<file path="src/rtl/trng_seq.sv">
// ---------------------------------------------------------------------------
// trng_seq
//   Sequencing controller for the TRNG generator core. Walks the core through
//   seed load, warm-up and run phases, decimates the raw bit stream by gating
//   the core step enable, packs sampled bits MSB-first into words and offers
//   them on a valid/ready port.
//
// Ports
//   clk        clock, rising edge
//   rst        synchronous reset, active low
//   en         level: 1 = generate, 0 = stop (go IDLE)
//   reseed     one-cycle pulse: restart from LOAD (ignored in IDLE)
//   gen_bit    raw bit from the core
//   load_en    core is in the seed-load phase
//   init_en    core is in the warm-up phase
//   run_en     core is in the run phase (also asserted while holding a word)
//   core_ce    core step enable
//   out_data   packed output word
//   out_valid  out_data holds an unconsumed word
//   out_ready  consumer accepts out_data
//   busy       sequencer is not idle
// ---------------------------------------------------------------------------
module trng_seq #(
   parameter int LOAD_CYCLES = 17,
   parameter int INIT_CYCLES = 36,
   parameter int DECIM       = 5,
   parameter int WORD_W      = 32
) (
   input  logic              clk,
   input  logic              rst,
   input  logic              en,
   input  logic              reseed,
   input  logic              gen_bit,
   output logic              load_en,
   output logic              init_en,
   output logic              run_en,
   output logic              core_ce,
   output logic [WORD_W-1:0] out_data,
   output logic              out_valid,
   input  logic              out_ready,
   output logic              busy
);

   localparam int PH_MAX = (LOAD_CYCLES > INIT_CYCLES) ? LOAD_CYCLES : INIT_CYCLES;
   localparam int CNT_W  = $clog2(PH_MAX + 1);
   localparam int DCNT_W = (DECIM > 1) ? $clog2(DECIM) : 1;
   localparam int BCNT_W = $clog2(WORD_W + 1);

   localparam logic [CNT_W-1:0]  LOAD_LAST = CNT_W'(LOAD_CYCLES - 1);
   localparam logic [CNT_W-1:0]  INIT_LAST = CNT_W'(INIT_CYCLES - 1);
   localparam logic [DCNT_W-1:0] DEC_LAST  = DCNT_W'(DECIM - 1);
   localparam logic [BCNT_W-1:0] WORD_LAST = BCNT_W'(WORD_W - 1);

   localparam logic [2:0] S_IDLE = 3'd0;
   localparam logic [2:0] S_LOAD = 3'd1;
   localparam logic [2:0] S_INIT = 3'd2;
   localparam logic [2:0] S_RUN  = 3'd3;
   localparam logic [2:0] S_HOLD = 3'd4;

   logic [2:0]        state;
   logic [CNT_W-1:0]  cnt;
   logic [DCNT_W-1:0] dcnt;
   logic [BCNT_W-1:0] bcnt;
   logic [WORD_W-1:0] sreg;
   logic [WORD_W-1:0] oreg;

   logic              tick;
   logic              word_done;
   logic              xfer;
   logic [WORD_W-1:0] sreg_sh;

   always_comb begin
      tick      = (state == S_RUN) && (dcnt == DEC_LAST);
      word_done = tick && (bcnt == WORD_LAST);
      xfer      = out_valid & out_ready;
      sreg_sh   = {sreg[WORD_W-2:0], gen_bit};
   end

   assign load_en  = (state == S_LOAD);
   assign init_en  = (state == S_INIT);
   assign run_en   = (state == S_RUN) || (state == S_HOLD);
   assign core_ce  = load_en | init_en | tick;
   assign busy     = (state != S_IDLE);
   assign out_data = oreg;

   always_ff @(posedge clk) begin
      if (!rst) begin
         state     <= S_IDLE;
         cnt       <= '0;
         dcnt      <= '0;
         bcnt      <= '0;
         sreg      <= '0;
         oreg      <= '0;
         out_valid <= 1'b0;
      end else begin
         // A consumed word clears valid unless a new word is loaded below.
         if (xfer)
            out_valid <= 1'b0;

         if (!en) begin
            state <= S_IDLE;
            cnt   <= '0;
            dcnt  <= '0;
            bcnt  <= '0;
            sreg  <= '0;
         end else if (reseed && (state != S_IDLE)) begin
            state <= S_LOAD;
            cnt   <= '0;
            dcnt  <= '0;
            bcnt  <= '0;
            sreg  <= '0;
         end else begin
            case (state)
               S_IDLE: begin
                  state <= S_LOAD;
                  cnt   <= '0;
               end
               S_LOAD: begin
                  if (cnt == LOAD_LAST) begin
                     state <= S_INIT;
                     cnt   <= '0;
                  end else begin
                     cnt <= cnt + 1'b1;
                  end
               end
               S_INIT: begin
                  if (cnt == INIT_LAST) begin
                     state <= S_RUN;
                     cnt   <= '0;
                     dcnt  <= '0;
                     bcnt  <= '0;
                  end else begin
                     cnt <= cnt + 1'b1;
                  end
               end
               S_RUN: begin
                  if (tick) begin
                     dcnt <= '0;
                     sreg <= sreg_sh;
                     if (word_done && (!out_valid || out_ready)) begin
                        oreg      <= sreg_sh;
                        out_valid <= 1'b1;
                        bcnt      <= '0;
                     end else begin
                        bcnt <= bcnt + 1'b1;
                        // Output slot still occupied: park the full word in sreg.
                        if (word_done)
                           state <= S_HOLD;
                     end
                  end else begin
                     dcnt <= dcnt + 1'b1;
                  end
               end
               S_HOLD: begin
                  // dcnt stays frozen so decimation phase resumes where it stopped.
                  if (xfer) begin
                     oreg      <= sreg;
                     out_valid <= 1'b1;
                     bcnt      <= '0;
                     state     <= S_RUN;
                  end
               end
               default: state <= S_IDLE;
            endcase
         end
      end
   end

endmodule

</file>
<file path="config.mk">
export PLATFORM = asap7
export DESIGN_NAME = trng_seq
export DESIGN_NICKNAME = d
export VERILOG_FILES = /design/src/rtl/trng_seq.sv
export SDC_FILE = /design/constraint.sdc
export NUM_CORES = 1
export LEC_CHECK = 0
export BUFFER_PORTS_ARGS = -buffer_cell BUFx2_ASAP7_75t_R
export CAP_MARGIN = 10
export CORE_AREA = 2.5 2.5 13.8 16.3
export CORNER = BC
export CTS_BUF_LIST = BUFx2_ASAP7_75t_R
export DETAILED_ROUTE_END_ITERATION = 8
export DIE_AREA = 0 0 16.3 18.8
export GPL_TIMING_DRIVEN = 0
export SYNTH_ARGS = -nofsm -noshare
export SYNTH_HDL_FRONTEND = slang
export SYNTH_SLANG_ARGS = --single-unit
</file>
<file path="constraint.sdc">
# times in ps, capacitances in fF
create_clock -name clk -period 370 [get_ports clk]
set_input_delay 74 -clock clk [delete_from_list [all_inputs] [get_ports clk]]
set_output_delay 74 -clock clk [all_outputs]
set_load 2 [all_outputs]
</file>
==> results of run 1 <==
## stage by stage
step	cells	setup WS, ps	hold WS, ps
5_1_grt	715	33.6	40.5
6_report	715	45.5	45.0
3_3_place_gp	701	103	49.8
3_5_place_dp	701	103	49.4
2_1_floorplan	558	131	47.8
4_1_cts	715	44.7	41.9
## registers in the layout, indices dropped and copies added, names as in the netlist
signal and cells:
cnt 6, bcnt 6, out_data 32, sreg 32, out_valid 1, state 3, dcnt 3
## report_power, final
part           switching [W]  internal [W]
clock               0.000114     0.0000408
combinational      0.0000268     0.0000163
sequential       0.000000369      0.000337
total               0.000141      0.000394
## cell usage after synthesis, types with 2 or more instances
master and instances:
DFFHQNx1 83, INVx1 82, NAND2x1 43, AND2x2 40, BUFx2 38, OA211x2 37
OR3x1 37, OAI21x1 36, AND5x1 35, AO21x2 30, OA21x2 19, AND3x1 16
AO21x1 10, OR2x2 7, BUFx6f 6, OR4x1 5, BUFx3 4, NOR2x1 4
OR5x1 4, AOI21x1 3, AND4x1 2, AO31x2 2, NAND3x1 2, OA31x2 2
## path summary, 6_finish.rpt
kind / to / cells after the start
worst max-delay path: core_ce / 7
worst min-delay path: sreg[0]$_SDFFE_PP0P_ / 2
worst max register to register: out_data[27]$_SDFFE_PN0P_ / 7
worst min register to register: cnt[4]$_SDFFE_PP0P_ / 2
## layer usage
metal,vias to the layer above,global-route usage,wire length [um]
M3,156,0.109,658
M6,0,0,0
M5,0,0.0156,28
M1,2033,-,-
M7,-,0,0
M4,26,0.0218,108
M2,2583,0.119,558
## critical path, cell delays in order (launching register included)
cell	delay, ps
DFFHQNx1	42
BUFx6f	18
NOR2x2	16
AND5x2	29
BUFx2	24
BUFx2	27
OR3x1	23
BUFx2	16
## logic make-up (layout without fill, tap and decap cells)
kind of cell,after synthesis,count (layout),share of synthesized area
AND/OR/NAND/NOR,199,199,0.284
AO/OA/AOI/OAI,143,143,0.239
buffers and inverters,130,187,0.112
flip-flops,83,83,0.358
XOR/XNOR,2,2,0.00474
adder cells (fa/ha/maj),1,1,0.00194
## final cells by class
cell class              instances  area, um^2  area share
multi-input cells             345        35.8       0.480
flip-flops and latches         83        24.2       0.324
plain buffers                  48        3.99      0.0535
clock buffers                  10       0.729     0.00977
well taps                     100        2.92      0.0391
clock inverters                 4       0.262     0.00352
repair buffers                 43        3.13      0.0420
inverters                      82        3.59      0.0480
==> flow_summary.json, run 1 <==
{
  "status": "finished, final reports clean",
  "dp_hpwl_um": 1040,
  "hold_start": "gen_bit",
  "ant_nets": 0,
  "leakagePower_nw": 52.5,
  "start_kind": "flip-flop",
  "port_buffers": 43,
  "syn_area_per_cell_um2": 0.121,
  "required_ps": 296,
  "std_cell_rows": 50,
  "fmax_mhz": 3080,
  "clock-root-buffer": "BUFx2",
  "synth_top_cell_by_area": "DFFHQNx1",
  "hold_viol": 0,
  "seq_area_frac_synth": 0.358,
  "syn_nets": 564,
  "initial_core_util": 0.446,
  "vias": 4798,
  "fin_nets": 618,
  "grt_pass1_vias": 4614,
  "cap_violations": 0,
  "period_share": 0.877,
  "min_period_ps": 325,
  "diodes": 0,
  "first_iter_violations": 111,
  "cts_resized": 0,
  "clk_pin_slew_ps": 28,
  "syn_to_final_growth_pct": 10.4,
  "netlist_area_um2": 67.6,
  "grt_overflow": 0,
  "num-fill-cells": 840,
  "rsz0062_at_grt": "false",
  "insertion_delay_ps": 49,
  "powerDensity_nw_per_um2": 7170,
  "htreeDepth": 3,
  "ys_ff_latch": 83,
  "clock-sinks": 83,
  "skew_ps": 3.62,
  "final_common_cell": "BUFx2",
  "drt_wl_total_um": 1350,
  "finalMaxSlewViolations": 0,
  "design_power_total_w": 0.000535,
  "r2r_slack_ps": 131,
  "stdcell_area_um2": 74.6,
  "cts-buffers-inserted": 9,
  "grt_max_degree": 13,
  "slew_headroom": 0.842,
  "first_pass_iters": 4,
  "critPathLaunch": "state[1]$_SDFFE_PP0P_",
  "core_area_um2": 152,
  "cts_tree": "built",
  "finalSetupViolCount": 0,
  "dpl-instance-area_um2": 73.7,
  "synth_cell_types": 35,
  "netlist_instances": 558,
  "synth.area.top_cells": "DFFHQNx1 (36%), OA211x2 (6.4%), OAI21x1 (6.2%)",
  "cp.arrival_ps": 251,
  "wl_per_cell_um": 1.89,
  "crit_path_end_kind": "primary output",
  "fp.dieW_um": 16.3,
  "cts_hold_buf": 0,
  "track_usage": 0.0547,
  "reg2reg_from": "state[2]$_SDFFE_PP0P_",
  "tns_ps": 0,
  "io_pins": 44,
  "synth_ff_type": "DFFHQNx1",
  "drive_gt1_frac": 0.405,
  "synth_top_cell_area_share": 0.358,
  "die_area_um2": 306,
  "setup.worst_path.class": "reg2out",
  "worst_pin_slew_ps": 50.5,
  "hp-class": "in2reg",
  "clock_path_buffers": 2,
  "synth-async-reset-ratio": 0,
  "ir_drop_mv": 3.18,
  "die_y_um": 18.8,
  "viasPerCell": 6.71,
  "utilization": 0.492,
  "layout_common_cells": "BUFx2 (91), DFFHQNx1 (83), INVx1 (82)",
  "postCtsSetupRepairBufs": 0,
  "yosys_warnings": 1,
  "crit_fanout": 10,
  "grt_pass1_wl_um": 2200,
  "drc": 0,
  "gp_congestion": 0.526
}
Note: power is estimated with default switching activity, not from simulation.
==> run 2: changes to the inputs <==
ABC_AREA = 1   (was unset)
CORE_AREA = 2.5 2.5 18 21.2   (was 2.5 2.5 13.8 16.3)
DIE_AREA = 0 0 20.5 23.7   (was 0 0 16.3 18.8)
clock period = 390 ps   (was 370 ps; I/O delays follow)
==> run 2 against run 1 <==
  * First-iteration DRC count shrank 69%
  * Clock skew grew 1.6 ps
  * Sequential share of layout area shrank 1.6 points
  * Global-route usage shrank 2.3 points
  * Flip-flop and latch count is the same
  * Largest power group unchanged
  * Via count shrank 12%
  * Synthesized cell count grew 4.3%
  * Critical path depth is the same
==> flow_summary.json, run 2 <==
{
  "clock-root-buffer": "BUFx2",
  "holdPathEnd": "bcnt[5]$_SDFFE_PP0P_",
  "first_pass_iters": 4,
  "cap_violations": 0,
  "num-fill-cells": 1339,
  "clock_path_buffers": 2,
  "combPwrFrac": 0.116,
  "pwr-share-clk": 0.292,
  "gp_congestion": 0.492,
  "synth_top_cell_by_area": "DFFHQNx1",
  "wl_per_cell_um": 1.57,
  "worstHoldPathCells": 3,
  "initial_core_util": 0.248,
  "cts_hold_buf": 0,
  "clock-sinks": 83,
  "reg2reg_from": "state[2]$_SDFFE_PP0P_",
  "drt_wl_total_um": 1220,
  "min_period_ps": 344,
  "synthAdderAreaFrac": 0,
  "start_kind": "flip-flop",
  "first_iter_violations": 34,
  "hold_start": "bcnt[5]$_SDFFE_PP0P_",
  "synth_comb_area_leader": "simple AND/OR/NAND/NOR gates",
  "ys_ff_latch": 83,
  "postCtsSetupRepairBufs": 0,
  "yosys.area_share.simple": 0.360,
  "finalSetupViolCount": 0,
  "syn_area_per_cell_um2": 0.121,
  "final_common_cell": "NOR2x1",
  "sw_frac_of_total": 0.285,
  "grt_pass1_vias": 4131,
  "leakagePower_nw": 52.4,
  "syn_to_final_growth_pct": 11.7,
  "crit_fanout": 10,
  "yosys_warnings": 1,
  "skew_ps": 5.25,
  "rr_endpoint": "out_data[8]$_SDFFE_PN0P_",
  "netlist_instances": 582,
  "synth_compound_area_frac": 0.195,
  "layout.cells.non_filler": 776,
  "grt_max_degree": 14,
  "status": "finished, final reports clean",
  "fin_nets": 641,
  "htreeDepth": 3,
  "synth_cell_types": 27,
  "crit_path_end_kind": "primary output",
  "die_area_um2": 486,
  "hp-class": "reg2reg",
  "pwr-share-seq": 0.593,
  "netlist_area_um2": 70.4,
  "slew_headroom": 0.754,
  "m4_length_um": 86,
  "drive_gt1_frac": 0.334,
  "cts-buffers-inserted": 9,
  "place_inst": 760,
  "diodes": 0,
  "grt_pass1_wl_um": 1990,
  "port_buffers": 42,
  "syn_nets": 588,
  "dp_hpwl_um": 933,
  "die_y_um": 23.7,
  "yosys.cell_count.top_type": "NOR2x1",
  "dpl-instance-area_um2": 77.4,
  "synth_ff_type": "DFFHQNx1",
  "cts_tree": "built",
  "drc": 0,
  "setup_ws_ps": 45.7,
  "fp.dieW_um": 20.5,
  "viasPerCell": 5.44,
  "switchingPower_w": 0.000156,
  "fmax_mhz": 2900,
  "period_share": 0.883,
  "m3_length_um": 583,
  "ant_nets": 0,
  "synth_commonest_cells": "NOR2x1 (96), INVx1 (88), DFFHQNx1 (83), AO21x1 (69), AND2x2 (50)",
  "routedLengthm2_um": 521,
  "r2r_slack_ps": 144,
  "stdcell_area_um2": 78.6,
  "grt_overflow": 0,
  "cp.arrival_ps": 266,
  "worst_pin_slew_ps": 78.7,
  "layout_common_cells": "NOR2x1 (96), INVx1 (88), DFFHQNx1 (83)",
  "core_area_um2": 284,
  "place_ws_ps": 104,
  "std_cell_rows": 68,
  "synth_top_cell_area_share": 0.344,
  "finalMaxSlewViolations": 0,
  "insertion_delay_ps": 50,
  "synth-async-reset-ratio": 0,
  "seq_area_frac_synth": 0.344,
  "tns_ps": 0,
  "vias": 4220,
  "track_usage": 0.0319,
  "required_ps": 312,
  "utilization": 0.277,
  "internal_power_w": 0.000392,
  "cts_resized": 0,
  "ir_drop_mv": 1.27,
  "clk_pin_slew_ps": 31,
  "io_pins": 44,
  "synth-xor-area-share": 0.00456,
  "synth.area.top_cells": "DFFHQNx1 (34%), NOR2x1 (12%), AO21x1 (8.6%)",
  "rsz0062_at_grt": "false",
  "rr_worst_depth": 9,
  "hold_viol": 0,
  "powerDensity_nw_per_um2": 6980,
  "setup.worst_path.class": "reg2out"
}
[run 2: power by group through the flow]
stage	registers (W)	clock network (W)	logic [W]
3_3_place_gp	0.000338	0	0.0000643
5_1_grt	0.000325	0.000174	0.0000670
3_5_place_dp	0.000338	0	0.0000645
2_1_floorplan	0.000338	0	0.0000542
6_report	0.000325	0.000160	0.0000634
4_1_cts	0.000325	0.000165	0.0000646
[run 2: metrics by stage]
stage,hold slack [ps],total power (W)
final,48.2,0.000548
after global routing,47.4,0.000567
after CTS,47.9,0.000555
after detailed placement,47.5,0.000402
after global placement,47.1,0.000402
after floorplan,45.8,0.000392
[run 2: cell families after synthesis]
group / Yosys count
AND/OR/NAND/NOR: 243
flip-flops: 83
buffers and inverters: 120
AO/OA/AOI/OAI: 134
XOR/XNOR: 2
[run 2: worst max path at each step]
stage	start	endpoint	slack, ps	depth (start not counted)
4_1_cts	state[2]$_SDFFE_PP0P_	core_ce	42	7
6_report	state[2]$_SDFFE_PP0P_	core_ce	46	7
3_5_place_dp	state[2]$_SDFFE_PP0P_	core_ce	104	7
2_1_floorplan	state[2]$_SDFFE_PP0P_	core_ce	141	6
3_3_place_gp	state[2]$_SDFFE_PP0P_	core_ce	104	7
5_1_grt	state[2]$_SDFFE_PP0P_	core_ce	31	7
[run 2: area by class of cell]
cell class,count,area (um^2),area share
plain buffers,29,2.80,0.0356
clock buffers,11,0.802,0.0102
clock inverters,5,0.379,0.00482
inverters,91,4.05,0.0516
multi-input cells,379,39.3,0.500
flip-flops and latches,83,24.2,0.308
well taps,136,3.97,0.0505
repair buffers,42,3.06,0.0390
[run 2: worst max-delay path: stages (launching register included)]
cell      delay, ps
DFFHQNx1         55
INVx2            22
NOR3x2           26
NAND2x1          14
BUFx2            27
BUFx2            31
NAND2x1          16
BUFx2            18
[run 2: metal layers]
layer  vias to the layer above  global-route usage  share of wire
M3                         117              0.0619           0.48
M4                          32              0.0141          0.070
M6                           0                   0              0
M2                        2184              0.0695           0.43
M5                           0              0.0101          0.024
M7                           -                   0              0
M1                        1887                   -              -
==> run 3: changes to the inputs <==
CTS_CLUSTER_SIZE = 25   (was unset)
REMOVE_ABC_BUFFERS = 1   (was unset)
==> run 3 against run 2 <==
  * Global-route usage about the same
  * Maximum frequency shrank 2.5%
  * Power grew 2.6%
  * Clock skew grew 0.42 ps
  * Flip-flop and latch count unchanged
  * Utilization fell by 0.70 points
  * Worst setup slack lost 8.7 ps
  * Clock-buffer cell count shrank 2
  * Non-clock buffer count decreased by 27
  * Sequential power hardly changed
  * Worst hold slack better by 0.64 ps
  * Largest cell class unchanged
  * Highest routed layer unchanged
==> flow_summary.json, run 3 (synthesis results as in run 2) <==
{
  "hold_viol": 0,
  "core_area_um2": 284,
  "cts_resized": 1,
  "finalMaxSlewViolations": 0,
  "clock-sinks": 83,
  "status": "finished, final reports clean",
  "first_pass_iters": 4,
  "crit_path_end_kind": "flip-flop",
  "io_pins": 44,
  "clk_pin_slew_ps": 35,
  "gp_congestion": 0.513,
  "htreeDepth": 3,
  "period_share": 0.905,
  "drive_gt1_frac": 0.307,
  "postCtsSetupRepairBufs": 0,
  "seqCellArea_um2": 24.2,
  "grt_pass1_vias": 4067,
  "worst_pin_slew_ps": 189,
  "hold_ws_ps": 48.8,
  "drt_wl_total_um": 1230,
  "cp.arrival_ps": 394,
  "fin_nets": 616,
  "wl_per_cell_um": 1.64,
  "cts-buffers-inserted": 9,
  "diodes": 0,
  "min_period_ps": 353,
  "cts_hold_buf": 0,
  "grt_pass1_wl_um": 2010,
  "setup.worst_path.class": "reg2reg",
  "track_usage": 0.0324,
  "ir_drop_mv": 1.45,
  "leakagePower_nw": 49.7,
  "crit_fanout": 32,
  "reg2reg_from": "state[1]$_SDFFE_PP0P_",
  "r2r_slack_ps": 37,
  "fp.dieW_um": 20.5,
  "cap_violations": 0,
  "hold_start": "cnt[3]$_SDFFE_PP0P_",
  "grt_overflow": 0,
  "design_power_total_w": 0.000562,
  "vias": 4187,
  "cts_tree": "built",
  "grt_max_degree": 39,
  "skew_ps": 5.66,
  "ant_nets": 0,
  "num-fill-cells": 1296,
  "clock-root-buffer": "BUFx2",
  "viasPerCell": 5.58,
  "drc": 0,
  "required_ps": 431,
  "insertion_delay_ps": 52,
  "start_kind": "flip-flop",
  "layout_common_cells": "NOR2x1 (97), INVx1 (88), DFFHQNx1 (83)",
  "die_area_um2": 486,
  "syn_to_final_growth_pct": 8.82,
  "rsz0062_at_grt": "false",
  "rr_worst_depth": 9,
  "first_iter_violations": 50,
  "multi_input_area_um2": 39.6,
  "port_buffers": 43,
  "hp-class": "reg2reg",
  "rr_endpoint": "out_data[19]$_SDFFE_PN0P_",
  "die_y_um": 23.7,
  "clock_path_buffers": 2,
  "fmax_mhz": 2830,
  "finalSetupViolCount": 0,
  "dp_hpwl_um": 808,
  "final_common_cell": "NOR2x1",
  "initial_core_util": 0.248,
  "std_cell_rows": 68,
  "holdPathEnd": "cnt[3]$_SDFFE_PP0P_",
  "slew_headroom": 0.411,
  "worstHoldPathCells": 2,
  "powerDensity_nw_per_um2": 7340
}
[run 3: cell types whose count changed in the layout (fill, tap and decap cells not counted), moves of 2 or more]
cell     delta
BUFx5       -3
NAND2x2     +2
INVx4       +2
BUFx2      -19
INVx5       +3
INVx2       -3
BUFx6f      -7
[run 3: area by class of cell]
cell class,instances,share of cell area
Multi-Input combinational cell,381,0.517
Timing Repair Buffer,44,0.0451
Inverter,91,0.0529
Sequential cell,83,0.316
Tap cell,136,0.0518
Clock buffer,9,0.00856
Clock inverter,7,0.00837
[run 3: worst max-delay path, stage by stage (launching register included)]
cell and delay, ps:
DFFHQNx1 70, NAND2x2 31, NOR2x2 51, INVx4 27, NAND2x2 11, NAND2x2 12
NOR2x1 19, NAND2x2 61, OAI21x1 22, NOR2x2 10
[run 3: stage by stage]
stage	setup WS, ps	util	setup TNS, ps	instances	instance area [um^2]
floorplan	7.14	-	0	553	67.6
global placement	-45.0	0.263	-1426	732	74.7
detailed placement	-46.4	0.265	-1346	733	75.1
CTS	34.7	0.270	0	751	76.6
global route	17.6	0.270	0	751	76.6
finish	37.0	0.270	0	751	76.6
[run 3: where the power goes]
group / internal [W] / total (W) / switching (W)
Sequential: 0.000323 / 0.000327 / 0.00000375
Combinational: 0.0000243 / 0.0000612 / 0.0000369
Clock: 0.0000452 / 0.000174 / 0.000129
Total: 0.000393 / 0.000562 / 0.000169
[run 3: worst max path at each step]
stage / from / end / slack [ps]
floorplan: state[1]$_SDFFE_PP0P_ / out_data[10]$_SDFFE_PN0P_ / 7
global placement: state[1]$_SDFFE_PP0P_ / out_data[19]$_SDFFE_PN0P_ / -45
detailed placement: state[1]$_SDFFE_PP0P_ / out_data[19]$_SDFFE_PN0P_ / -46
CTS: state[1]$_SDFFE_PP0P_ / out_data[19]$_SDFFE_PN0P_ / 35
global route: state[1]$_SDFFE_PP0P_ / out_data[18]$_SDFFE_PN0P_ / 18
finish: state[1]$_SDFFE_PP0P_ / out_data[19]$_SDFFE_PN0P_ / 37
[run 3: metal layers]
layer  track usage  wire length (um)  up-vias
M3          0.0620               572      108
M4          0.0164                96       33
M7               0                 0        -
M2          0.0706               527     2207
M6               0                 0        0
M1               -                 -     1839
M5         0.00888                32        0
